The PDK used here is ASAP7 with modified .lib files: the timing, capacitance and power values were changed, while the .lef, .gds and wire RC files are unchanged. All results below are for the modified .lib, and differ from what the original PDK gives.

--- config.mk ---
export PLATFORM = asap7
export DESIGN_NAME = demux5bit_stream
export DESIGN_NICKNAME = d
export VERILOG_FILES = /design/src/rtl/demux5_pkg.sv /design/src/rtl/demux5_skid_buf.sv /design/src/rtl/demux5bit_stream.sv
export SDC_FILE = /design/constraint.sdc
export NUM_CORES = 1
export LEC_CHECK = 0
export ABC_AREA = 1
export BC_NLDM_LIB_FILES = /design/modified/asap7sc7p5t_AO_RVT_FF_nldm_211120.lib /design/modified/asap7sc7p5t_INVBUF_RVT_FF_nldm_220122.lib /design/modified/asap7sc7p5t_OA_RVT_FF_nldm_211120.lib /design/modified/asap7sc7p5t_SIMPLE_RVT_FF_nldm_211120.lib /design/modified/asap7sc7p5t_SEQ_RVT_FF_nldm_220123.lib
export BUFFER_PORTS_ARGS = -buffer_cell BUFx2_ASAP7_75t_R
export CAP_MARGIN = 30
export CORE_MARGIN = 1.2
export CORE_UTILIZATION = 35
export CORNER = BC
export CTS_CLUSTER_DIAMETER = 10
export DETAILED_ROUTE_END_ITERATION = 8
export PLACE_DENSITY = 0.52
export SLEW_MARGIN = 20
export SYNTH_ARGS = -nofsm -noshare
export SYNTH_HDL_FRONTEND = slang
export SYNTH_HIERARCHICAL = 1
export SYNTH_MINIMUM_KEEP_SIZE = 0
export SYNTH_SLANG_ARGS = --single-unit
--- constraint.sdc ---
# times in ps, capacitances in fF
create_clock -name clk -period 210 [get_ports clk]
set_clock_uncertainty 10 [all_clocks]
set_input_delay 42 -clock clk [delete_from_list [all_inputs] [get_ports clk]]
set_output_delay 42 -clock clk [all_outputs]
set_load 5 [all_outputs]
--- src/rtl/demux5_pkg.sv ---
// Shared definitions for the 5-bit 1:2 stream demultiplexer.
// Optional feature macro: DEMUX5_CNT_EN (per-output delivery counters).
package demux5_pkg;

    localparam int unsigned BUF_DEPTH = 2;

    typedef enum logic [1:0] {
        EMPTY = 2'd0,
        ONE   = 2'd1,
        FULL  = 2'd2
    } buf_cnt_e;

    localparam logic SEL_A = 1'b0;
    localparam logic SEL_B = 1'b1;

endpackage

--- src/rtl/demux5_skid_buf.sv ---
// Two-entry skid FIFO feeding one demux output; optional pop counter.
// Optional feature macro: DEMUX5_CNT_EN.
module demux5_skid_buf
    import demux5_pkg::*;
#(
    parameter int unsigned WIDTH = 5
`ifdef DEMUX5_CNT_EN
    ,
    parameter int unsigned CNT_W = 16
`endif
) (
    input  logic             clk,
    input  logic             rst_n,
    input  logic             push_i,
    input  logic [WIDTH-1:0] data_i,
    input  logic             ready_i,
    output logic             full_o,
    output logic             valid_o,
    output logic [WIDTH-1:0] data_o
`ifdef DEMUX5_CNT_EN
    ,
    output logic [CNT_W-1:0] count_o
`endif
);

    buf_cnt_e         cnt_q;
    logic             wr_ptr_q;
    logic             rd_ptr_q;
    logic [WIDTH-1:0] mem_q [BUF_DEPTH];
    logic             push_ok;
    logic             pop;

    // Handshake qualifiers; a push into a full buffer is never taken
    assign push_ok = push_i & (cnt_q != FULL);
    assign pop     = valid_o & ready_i;
    assign valid_o = (cnt_q != EMPTY);
    assign full_o  = (cnt_q == FULL);
    assign data_o  = mem_q[rd_ptr_q];

    // Occupancy state machine, storage and pointers
    always_ff @(posedge clk or negedge rst_n) begin
        if (!rst_n) begin
            cnt_q    <= EMPTY;
            wr_ptr_q <= 1'b0;
            rd_ptr_q <= 1'b0;
            for (int i = 0; i < int'(BUF_DEPTH); i++) begin
                mem_q[i] <= '0;
            end
        end else begin
            if (push_ok) begin
                mem_q[wr_ptr_q] <= data_i;
                wr_ptr_q        <= ~wr_ptr_q;
            end
            if (pop) begin
                rd_ptr_q <= ~rd_ptr_q;
            end
            case (cnt_q)
                EMPTY: if (push_ok) cnt_q <= ONE;
                ONE: begin
                    if (push_ok && !pop)      cnt_q <= FULL;
                    else if (pop && !push_ok) cnt_q <= EMPTY;
                end
                FULL:    if (pop) cnt_q <= ONE;
                default: cnt_q <= EMPTY;
            endcase
        end
    end

`ifdef DEMUX5_CNT_EN
    logic [CNT_W-1:0] count_q;
    logic [CNT_W-1:0] count_d;

    assign count_d = count_q + CNT_W'(1);
    assign count_o = count_q;

    // Words delivered on this output, wrapping at 2^CNT_W
    always_ff @(posedge clk or negedge rst_n) begin
        if (!rst_n) begin
            count_q <= '0;
        end else if (pop) begin
            count_q <= count_d;
        end
    end
`endif

endmodule

--- src/rtl/demux5bit_stream.sv ---
// Registered 1:2 valid/ready demux steering each word to output A or B.
// Optional feature macro: DEMUX5_CNT_EN (adds a_count/b_count).
module demux5bit_stream
    import demux5_pkg::*;
#(
    parameter int unsigned WIDTH = 5
`ifdef DEMUX5_CNT_EN
    ,
    parameter int unsigned CNT_W = 16
`endif
) (
    input  logic             clk,
    input  logic             rst_n,
    input  logic [WIDTH-1:0] in_data,
    input  logic             in_sel,
    input  logic             in_valid,
    output logic             in_ready,
    output logic [WIDTH-1:0] a_data,
    output logic             a_valid,
    input  logic             a_ready,
    output logic [WIDTH-1:0] b_data,
    output logic             b_valid,
    input  logic             b_ready
`ifdef DEMUX5_CNT_EN
    ,
    output logic [CNT_W-1:0] a_count,
    output logic [CNT_W-1:0] b_count
`endif
);

    logic full_a;
    logic full_b;
    logic push_a;
    logic push_b;

    // Ready depends only on the selected buffer's registered occupancy
    assign in_ready = rst_n & ~((in_sel == SEL_B) ? full_b : full_a);
    assign push_a   = in_valid & in_ready & (in_sel == SEL_A);
    assign push_b   = in_valid & in_ready & (in_sel == SEL_B);

    demux5_skid_buf #(
        .WIDTH (WIDTH)
`ifdef DEMUX5_CNT_EN
        ,
        .CNT_W (CNT_W)
`endif
    ) u_buf_a (
        .clk     (clk),
        .rst_n   (rst_n),
        .push_i  (push_a),
        .data_i  (in_data),
        .ready_i (a_ready),
        .full_o  (full_a),
        .valid_o (a_valid),
        .data_o  (a_data)
`ifdef DEMUX5_CNT_EN
        ,
        .count_o (a_count)
`endif
    );

    demux5_skid_buf #(
        .WIDTH (WIDTH)
`ifdef DEMUX5_CNT_EN
        ,
        .CNT_W (CNT_W)
`endif
    ) u_buf_b (
        .clk     (clk),
        .rst_n   (rst_n),
        .push_i  (push_b),
        .data_i  (in_data),
        .ready_i (b_ready),
        .full_o  (full_b),
        .valid_o (b_valid),
        .data_o  (b_data)
`ifdef DEMUX5_CNT_EN
        ,
        .count_o (b_count)
`endif
    );

endmodule

--- asap7_excerpts/config.mk ---
# Excerpt of asap7/config.mk
# The design's config.mk overrides what is set with ?=.
export DONT_USE_CELLS          = *x1p*_ASAP7* *xp*_ASAP7*
export DONT_USE_CELLS          += SDF* ICG*
export MIN_ROUTING_LAYER       ?= M2
export MIN_CLK_ROUTING_LAYER   ?= M4
export MAX_ROUTING_LAYER       ?= M7
--- asap7_excerpts/tech.lef ---
# Excerpt of asap7/lef/asap7_tech_1x_201209.lef
LAYER M1
  TYPE ROUTING ;
  DIRECTION VERTICAL ;
  PITCH 0.036 ;
  WIDTH 0.018 ;
END M1
LAYER M2
  TYPE ROUTING ;
  DIRECTION HORIZONTAL ;
  WIDTH 0.018 ;
  PITCH 0.045 0.036 ;
END M2
LAYER M3
  TYPE ROUTING ;
  DIRECTION VERTICAL ;
  PITCH 0.036 ;
  WIDTH 0.018 ;
END M3
LAYER M4
  TYPE ROUTING ;
  DIRECTION HORIZONTAL ;
  PITCH 0.048 ;
  WIDTH 0.024 ;
END M4
LAYER M5
  TYPE ROUTING ;
  DIRECTION VERTICAL ;
  PITCH 0.048 ;
  WIDTH 0.024 ;
END M5
LAYER M6
  TYPE ROUTING ;
  DIRECTION HORIZONTAL ;
  PITCH 0.064 ;
  WIDTH 0.032 ;
END M6
LAYER M7
  TYPE ROUTING ;
  DIRECTION VERTICAL ;
  PITCH 0.064 ;
  WIDTH 0.032 ;
  TYPE ROUTING ;
  DIRECTION VERTICAL ;
END M7
# Excerpt of asap7/lef/asap7sc7p5t_28_R_1x_220121a.lef
SITE asap7sc7p5t
  CLASS CORE ;
  SIZE 0.054 BY 0.270 ;
END asap7sc7p5t
--- asap7_excerpts/setRC.tcl ---
# Excerpt of asap7/setRC.tcl
# kohm/um and fF/um, for estimates until the routed wires are extracted.
set_layer_rc -layer M2 -resistance 4.62311E-02 -capacitance 1.84542E-01
set_layer_rc -layer M3 -resistance 3.63251E-02 -capacitance 1.53955E-01
set_layer_rc -layer M4 -resistance 2.03083E-02 -capacitance 1.89434E-01
set_layer_rc -layer M5 -resistance 1.93005E-02 -capacitance 1.71593E-01
set_layer_rc -layer M6 -resistance 1.18619E-02 -capacitance 1.76146E-01
set_layer_rc -layer M7 -resistance 1.25311E-02 -capacitance 1.47030E-01
set_wire_rc -signal -resistance 3.23151E-02 -capacitance 1.73323E-01
set_wire_rc -clock -resistance 5.13971E-02 -capacitance 1.44549E-01
--- asap7_excerpts/modified/cells.lib ---
/* Modified .lib (not the original ASAP7 values) */
/* An excerpt, not the whole library; the values are the modified ones that the flow read. Cells:
   for some kinds of gate, the type with the most total area after synthesis. It also covers part of
   the worst setup path after layout. Some of that path's arcs have their delay table, with only the
   index points near the path's slews and loads. Where several tables fit an arc's edges, the
   slowest sets its delay; tables that set no delay on this path are left out. The other tables are
   samples, cut to their first index points. Units and nominal conditions, the same in each file,
   are given once. Everything else is left out. */
/* /design/modified/asap7sc7p5t_AO_RVT_FF_nldm_211120.lib (modified) */
library (asap7sc7p5t_AO_RVT_FF_nldm_211120) {
  delay_model : table_lookup;
  capacitive_load_unit (1,ff);
  leakage_power_unit : "1pW";
  time_unit : "1ps";
  voltage_unit : "1V";
  input_threshold_pct_fall : 50;
  input_threshold_pct_rise : 50;
  nom_voltage : 0.77;
  output_threshold_pct_fall : 50;
  output_threshold_pct_rise : 50;
  slew_lower_threshold_pct_fall : 10;
  slew_lower_threshold_pct_rise : 10;
  slew_upper_threshold_pct_fall : 90;
  slew_upper_threshold_pct_rise : 90;
  lu_table_template (delay_template_7x7_x1) {
    variable_1 : input_net_transition;
    variable_2 : total_output_net_capacitance;
  }
  cell (AO21x1_ASAP7_75t_R) {
    area : 0.08748;
    leakage_power () {
      value : 55.7703;
    }
    pin (Y) {
      direction : output;
      function : "(A1 * A2) + (B)";
      timing () {
        related_pin : "B";
        timing_sense : positive_unate;
        timing_type : combinational;
        when : "(!A1 * A2)";
        cell_fall (delay_template_7x7_x1) {
          index_1 ("5, 10");
          index_2 ("0.72, 1.44");
          values ( \
            "16.0349, 18.3707", \
            "17.2277, 19.5654" \
          );
        }
      }
    }
    pin (A1) {
      direction : input;
      capacitance : 0.533207;
    }
    pin (A2) {
      direction : input;
      capacitance : 0.545389;
    }
    pin (B) {
      direction : input;
      capacitance : 0.545638;
    }
  }
}
/* /design/modified/asap7sc7p5t_INVBUF_RVT_FF_nldm_220122.lib (modified) */
library (asap7sc7p5t_INVBUF_RVT_FF_nldm_211120) {
  lu_table_template (delay_template_7x7_x1) {
    variable_1 : input_net_transition;
    variable_2 : total_output_net_capacitance;
  }
  power_lut_template (power_template_7x7_x1) {
    variable_1 : input_transition_time;
    variable_2 : total_output_net_capacitance;
  }
  cell (BUFx2_ASAP7_75t_R) {
    area : 0.0729;
    pin (Y) {
      direction : output;
      function : "A";
      timing () {
        related_pin : "A";
        timing_sense : positive_unate;
        timing_type : combinational;
        cell_rise (delay_template_7x7_x1) {
          index_1 ("5, 10, 20");
          index_2 ("1.44, 2.88, 5.76, 11.52");
          values ( \
            "8.9831, 10.6021, 13.4728, 18.9048", \
            "10.0625, 11.6773, 14.5498, 19.9809", \
            "11.9754, 13.5801, 16.4454, 21.8756" \
          );
        }
      }
    }
    pin (A) {
      direction : input;
      capacitance : 0.478945;
    }
  }
  cell (BUFx6f_ASAP7_75t_R) {
    area : 0.1458;
    leakage_power () {
      value : 190.479;
    }
    pin (Y) {
      direction : output;
      function : "A";
    }
    pin (A) {
      direction : input;
      capacitance : 1.10652;
    }
  }
  cell (INVx1_ASAP7_75t_R) {
    area : 0.04374;
    leakage_power () {
      value : 38.4871;
    }
    pin (Y) {
      direction : output;
      function : "!A";
      timing () {
        related_pin : "A";
        timing_sense : negative_unate;
        timing_type : combinational;
        cell_fall (delay_template_7x7_x1) {
          index_1 ("10, 20, 40");
          index_2 ("0.72, 1.44");
          values ( \
            "5.91043, 7.93671", \
            "7.4414, 10.1602", \
            "9.35102, 13.0167" \
          );
        }
      }
      internal_power () {
        related_pin : "A";
        rise_power (power_template_7x7_x1) {
          index_1 ("5, 10, 20");
          index_2 ("0.72, 1.44");
          values ( \
            "0.170164, 0.175253", \
            "0.163839, 0.166902", \
            "0.166048, 0.167245" \
          );
        }
      }
    }
    pin (A) {
      direction : input;
      capacitance : 0.574321;
    }
  }
}
/* /design/modified/asap7sc7p5t_OA_RVT_FF_nldm_211120.lib (modified) */
library (asap7sc7p5t_OA_RVT_FF_nldm_211120) {
  lu_table_template (delay_template_7x7_x1) {
    variable_1 : input_net_transition;
    variable_2 : total_output_net_capacitance;
  }
  power_lut_template (power_template_7x7_x1) {
    variable_1 : input_transition_time;
    variable_2 : total_output_net_capacitance;
  }
  cell (OAI21x1_ASAP7_75t_R) {
    area : 0.11664;
    leakage_power () {
      value : 115.384;
    }
    pin (Y) {
      direction : output;
      function : "(!A1 * !A2) + (!B)";
      timing () {
        related_pin : "A1";
        timing_sense : negative_unate;
        timing_type : combinational;
        cell_fall (delay_template_7x7_x1) {
          index_1 ("5, 10");
          index_2 ("1.44, 2.88, 5.76");
          values ( \
            "4.88796, 6.86703, 10.7443", \
            "5.49622, 7.51948, 11.4209" \
          );
        }
      }
      internal_power () {
        related_pin : "B";
        when : "(!A1 * A2)";
        rise_power (power_template_7x7_x1) {
          index_1 ("5, 10");
          index_2 ("0.72, 1.44");
          values ( \
            "0.685946, 0.69921", \
            "0.670056, 0.678059" \
          );
        }
      }
    }
    pin (A1) {
      direction : input;
      capacitance : 0.9418;
    }
    pin (A2) {
      direction : input;
      capacitance : 0.819979;
    }
    pin (B) {
      direction : input;
      capacitance : 1.04796;
    }
  }
}
/* /design/modified/asap7sc7p5t_SIMPLE_RVT_FF_nldm_211120.lib (modified) */
library (asap7sc7p5t_SIMPLE_RVT_FF_nldm_250407) {
  lu_table_template (delay_template_7x7) {
    variable_1 : input_net_transition;
    variable_2 : total_output_net_capacitance;
  }
  cell (NAND2x2_ASAP7_75t_R) {
    area : 0.1458;
    cell_leakage_power : 189.861;
    leakage_power () {
      value : 189.861;
    }
    pin (Y) {
      direction : output;
      function : "(!A) + (!B)";
      timing () {
        related_pin : "B";
        timing_sense : negative_unate;
        timing_type : combinational;
        cell_rise (delay_template_7x7) {
          index_1 ("10, 20");
          index_2 ("1.44, 2.88");
          values ( \
            "5.70454, 7.23017", \
            "7.32262, 9.33466" \
          );
        }
      }
    }
    pin (A) {
      direction : input;
      capacitance : 1.99414;
    }
    pin (B) {
      direction : input;
      capacitance : 2.11067;
    }
  }
  cell (NOR2x1_ASAP7_75t_R) {
    area : 0.08748;
    cell_leakage_power : 30.2761;
    leakage_power () {
      value : 30.2761;
    }
    pin (Y) {
      direction : output;
      function : "(!A * !B)";
      timing () {
        related_pin : "A";
        timing_sense : negative_unate;
        timing_type : combinational;
        cell_rise (delay_template_7x7) {
          index_1 ("5, 10, 20");
          index_2 ("0.72, 1.44");
          values ( \
            "8.16867, 10.443", \
            "9.63594, 11.9828", \
            "11.5263, 14.3244" \
          );
        }
      }
    }
    pin (A) {
      direction : input;
      capacitance : 1.19838;
    }
    pin (B) {
      direction : input;
      capacitance : 1.21461;
    }
  }
  cell (OR4x2_ASAP7_75t_R) {
    area : 0.11664;
    cell_leakage_power : 101.724;
    leakage_power () {
      value : 101.724;
    }
    pin (Y) {
      direction : output;
      function : "(A) + (B) + (C) + (D)";
      timing () {
        related_pin : "A";
        timing_sense : positive_unate;
        timing_type : combinational;
        cell_rise (delay_template_7x7) {
          index_1 ("5, 10, 20");
          index_2 ("1.44, 2.88");
          values ( \
            "8.60923, 10.2611", \
            "9.76423, 11.4156", \
            "11.6198, 13.2925" \
          );
        }
      }
    }
    pin (A) {
      direction : input;
      capacitance : 0.532132;
    }
    pin (B) {
      direction : input;
      capacitance : 0.497316;
    }
    pin (C) {
      direction : input;
      capacitance : 0.495463;
    }
    pin (D) {
      direction : input;
      capacitance : 0.510069;
    }
  }
  cell (TIEHIx1_ASAP7_75t_R) {
    area : 0.04374;
    cell_leakage_power : 0.665931;
    leakage_power () {
      value : 0.665931;
    }
    pin (H) {
      direction : output;
      function : "1";
    }
  }
  cell (XOR2x2_ASAP7_75t_R) {
    area : 0.16038;
    cell_leakage_power : 179.801;
    leakage_power () {
      value : 179.801;
    }
    pin (Y) {
      direction : output;
      function : "(A * !B) + (!A * B)";
      timing () {
        related_pin : "A";
        timing_sense : non_unate;
        timing_type : combinational;
        cell_rise (delay_template_7x7) {
          index_1 ("5, 10");
          index_2 ("1.44, 2.88, 5.76");
          values ( \
            "19.7156, 21.9221, 25.6782", \
            "20.9679, 23.178, 26.9333" \
          );
        }
      }
    }
    pin (A) {
      direction : input;
      capacitance : 0.866369;
    }
    pin (B) {
      direction : input;
      capacitance : 0.941114;
    }
  }
}
/* /design/modified/asap7sc7p5t_SEQ_RVT_FF_nldm_220123.lib (modified) */
library (asap7sc7p5t_SEQ_RVT_FF_nldm_220123) {
  lu_table_template (delay_template_7x7) {
    variable_1 : input_net_transition;
    variable_2 : total_output_net_capacitance;
  }
  power_lut_template (passive_power_template_7x1) {
    variable_1 : input_transition_time;
  }
  cell (DFFASRHQNx1_ASAP7_75t_R) {
    area : 0.37908;
    leakage_power () {
      value : 215.458;
    }
    pin (QN) {
      direction : output;
      function : "IQN";
      timing () {
        related_pin : "CLK";
        timing_sense : non_unate;
        timing_type : rising_edge;
        cell_rise (delay_template_7x7) {
          index_1 ("10, 20, 40");
          index_2 ("5.76, 11.52, 23.04");
          values ( \
            "44.2822, 56.9872, 80.6398", \
            "46.3695, 59.0697, 82.7226", \
            "49.3937, 62.0888, 85.7564" \
          );
        }
      }
    }
    pin (CLK) {
      direction : input;
      capacitance : 0.477994;
      internal_power () {
        when : "(!D * !RESETN * !SETN * !QN)";
        rise_power (passive_power_template_7x1) {
          index_1 ("5, 10");
          values ( \
            "0.50844, 0.501083" \
          );
        }
      }
    }
    pin (D) {
      direction : input;
      capacitance : 0.592258;
    }
    pin (RESETN) {
      direction : input;
      capacitance : 0.762764;
    }
    pin (SETN) {
      direction : input;
      capacitance : 1.10624;
    }
    ff (IQN,IQNN) {
      clear : "!SETN";
      clocked_on : "CLK";
      next_state : "!D";
      preset : "!RESETN";
    }
  }
}
The following results are with the modified .lib, not the original.
# Cells and area after synthesis, for the excerpt's cell types

Instances and area:

| cell                         | count | area of all instances (sq um) |
|---|---|---|
| DFFASRHQNx1                  | 28    | 10.614 |
| OAI21x1                      | 46    | 5.365 |
| INVx1                        | 44    | 1.925 |
| NAND2x2                      | 9     | 1.312 |
| AO21x1                       | 12    | 1.050 |
| NOR2x1                       | 11    | 0.962 |
| XOR2x2                       | 4     | 0.642 |
| BUFx6f                       | 4     | 0.583 |
| OR4x2                        | 1     | 0.117 |
| TIEHIx1                      | 2     | 0.087 |
| types not in the excerpt (9) | 30    | 2.799 |
| all cells                    | 191   | 25.457 |

# Slew, load and delay along the final worst setup path

Loads are pin plus wire capacitance. Wire resistance can move a delay away from a plain table lookup.

Path type: reg2out
Launch clock arrival: 26.2 ps

Arc by arc:

| cell        | pins    | edge in and out | wire delay to the input (ps) | input transition (ps) | fanout | load capacitance (fF) | cell delay (ps) |
|---|---|---|---|---|---|---|---|
| DFFASRHQNx1 | CLK->QN | rise->rise      | 0.0                          | 25.7                  | 4      | 5.99                  | 47.5 |
| INVx4       | A->Y    | rise->fall      | 0.5                          | 35.5                  | 3      | 4.10                  | 9.9 |
| NAND2x2     | B->Y    | fall->rise      | 0.2                          | 13.1                  | 2      | 2.82                  | 7.7 |
| INVx1       | A->Y    | rise->fall      | 0.2                          | 11.6                  | 1      | 0.68                  | 6.0 |
| INVx1       | A->Y    | fall->rise      | 0.0                          | 6.6                   | 1      | 0.98                  | 6.3 |
| OAI21x1     | A1->Y   | rise->fall      | 0.1                          | 8.1                   | 3      | 1.78                  | 5.7 |
| AO21x1      | B->Y    | fall->fall      | 0.1                          | 8.3                   | 1      | 1.32                  | 18.7 |
| INVx2       | A->Y    | fall->rise      | 0.1                          | 10.9                  | 1      | 0.60                  | 5.1 |
| BUFx2       | A->Y    | rise->rise      | 0.0                          | 5.1                   | 1      | 5.18                  | 12.7 |

Data arrival time: 147.6 ps
Required time: 158.0 ps
Setup slack: 10.4 ps

The following results are with the modified .lib, not the original.
==> results.yml <==
logic_synthesis:
  synth-xor-area-share: 0.0252
  synth_commonest_cells: "46 x OAI21x1, 44 x INVx1, 28 x DFFASRHQNx1"
  ys_top_cells_by_area: "DFFASRHQNx1 42%, OAI21x1 21%, INVx1 7.6%"
  synth_seq_cells: 28
  syn-cell-area_um2: 25.5
  synthFlopType: "DFFASRHQNx1"
  netlist_instances: 191
  synthAdderAreaFrac: 0
  synthMostInstantiatedCell: "OAI21x1"
  synth_top_area_share: 0.417
  avgSynthCellArea_um2: 0.133
  ys_seq_area_frac: 0.417
  synth_comb_area_leader: "compound AO/OA/AOI/OAI gates"
  yosys.area_share.simple: 0.141
  yosys_warnings: 34
  async_reset_ff_frac: 1.00
  synth.largest_area_cell: "DFFASRHQNx1"
  synth.distinct_cells: 19
  synth_compound_area_frac: 0.261
final_layout:
  final_nets: 250
  finalInstanceArea_um2: 29.8
  area_growth_pct: 17.0
  num_antenna_cells: 0
  nFillCells: 398
  drive_gt1_frac: 0.235
setup_path:
  arrival_ps: 148
  critPathKind: "reg2out"
  critPathRequiredTime_ps: 158
  worst_setup_path_start_kind: "flip-flop"
  crit_fanout: 4
  crit_path_end_kind: "primary output"
floorplanning:
  die-area_um2: 119
  initial_core_util: 0.359
  chipWidth_um: 10.9
  num_rows: 31
  coreArea_um2: 71.0
  die_h_um: 10.9
  top_level_ports: 24
clock_tree:
  clock_latency_ps: 27
  root_buffer: "BUFx2"
  cts_max_level: 1
  ctsHoldBuffers: 0
  cts_sinks: 28
  cts_setup_buffers: 0
  cts_resized: 0
  cts_max_path_buffers: 2
  clk_pin_slew_ps: 26
  cts_buffers: 3
  tritoncts: "done"
timing:
  fin_crit_ps: 200
  hold_viol_final: 0
  rsz0062_at_grt: "false"
  setup_viol: 0
  worst_pin_slew_ps: 61.3
  min_period_over_period: 0.951
  max_freq_mhz: 5010
  final_max_slew_viol_count: 0
  relSlewSlack: 0.808
  setup-tns-final_ps: 0
global_routing:
  first_global_vias: 1518
  grt_usage: 0.0452
  grt_pass1_wl_um: 705
  grt_max_degree: 29
  grt_overflow: 0
place:
  io_buffers: 23
  gp_congestion: 0.535
  hpwl_um: 316
  dpl_cell_area_um2: 29.2
detailed_routing:
  firstDrtPassIters: 3
  wl_per_cell_um: 1.38
  routed_wl_um: 413
  drc: 0
  vias_per_cell: 5.18
  vias: 1553
  first_iter_violations: 20
  ant_nets: 0
power_and_ir_drop:
  leakagePower_nw: 13.7
  irDropWorstVdd_mv: 8.70
  p_per_area_nw_per_um2: 49000
run:
  cap_violations: 0
run_status:
  status: "finished clean"
hold_path:
  hold_class: "in2reg"
## power by group
part           total [mW]  switching (mW)  internal (mW)
logic               0.693           0.346          0.348
registers           0.620           0.115          0.505
clock network       0.144          0.0642         0.0798
total                1.46           0.525          0.933
## cells by family (layout without fill, tap and decap cells)
group | count (synthesis) | in the layout
compound gates | 60 | 60
xor+xnor | 4 | 4
buf+inv | 65 | 86
flops | 28 | 28
other cells | 2 | 28
simple gates | 32 | 32
## metal layers
metal	up-vias	wire length, um	GRT usage
M1	638	-	-
M2	859	184	0.107
M3	42	197	0.0864
M4	14	18	0.0112
M5	0	13	0.0158
M6	0	0	0
M7	-	0	0
## worst max-delay path: stages (launching register included)
cell and delay, ps:
DFFASRHQNx1 48, INVx4 10, NAND2x2 8, INVx1 6, INVx1 6, OAI21x1 6, AO21x1 19, INVx2 5
BUFx2 13
## final timing paths
| kind | end | slack, ps | start | depth (start not counted) |
|---|---|---|---|---|
| max | in_ready | 10 | u_buf_b/cnt_q[1] | 8 |
| min | u_buf_b/mem_q[5] | 13 | in_data[0] | 3 |
| max in group asynchronous | u_buf_a/mem_q[1] | 162 | rst_n | 2 |
| min in group asynchronous | u_buf_b/cnt_q[0] | 16 | rst_n | 2 |
| max reg2reg | u_buf_b/mem_q[9] | 32 | u_buf_a/cnt_q[0] | 10 |
| min reg2reg | u_buf_a/mem_q[5] | 22 | u_buf_a/mem_q[5] | 3 |
## metrics by stage
step	util	worst slack, ps	hold WS [ps]	total power, mW	instances
after floorplan	-	45.2	19.0	1.25	217
after global placement	0.412	37.2	22.0	1.33	296
after detailed placement	0.412	36.9	22.1	1.33	296
after CTS	0.420	9.33	13.3	1.47	300
after global routing	0.420	2.60	13.1	1.51	300
final	0.420	10.4	13.3	1.46	300
## layout by cell type, fill, tap and decap left out
cell,count
AOI21x1,2
BUFx3,3
INVx3,4
NAND2x2,9
BUFx16f,1
INVx2,5
OR4x2,1
NOR2x1,11
OAI21x1,46
TIEHIx1,28
BUFx2,26
NAND2x1,7
AO21x1,12
INVx4,3
NAND3x1,3
OR4x1,1
XOR2x2,4
DFFASRHQNx1,28
INVx1,44
## state kept, by name (all words and copies together) (netlist names)
register and cells:
u_buf_a/cnt_q 2, u_buf_a/mem_q 10, u_buf_a/rd_ptr_q 1, u_buf_a/wr_ptr_q 1, u_buf_b/cnt_q 2, u_buf_b/mem_q 10, u_buf_b/rd_ptr_q 1, u_buf_b/wr_ptr_q 1
## cell type report
cell class | instances | area, um^2 | share of cell area
Tap cell | 62 | 1.81 | 0.0607
Inverter | 56 | 2.77 | 0.0930
Timing Repair Buffer | 26 | 1.94 | 0.0651
Multi-Input combinational cell | 96 | 10.9 | 0.365
Sequential cell | 28 | 10.6 | 0.357
Clock buffer | 4 | 0.539 | 0.0181
Tie cell | 28 | 1.22 | 0.0411
No activity file was read; power rests on OpenSTA's default activity.
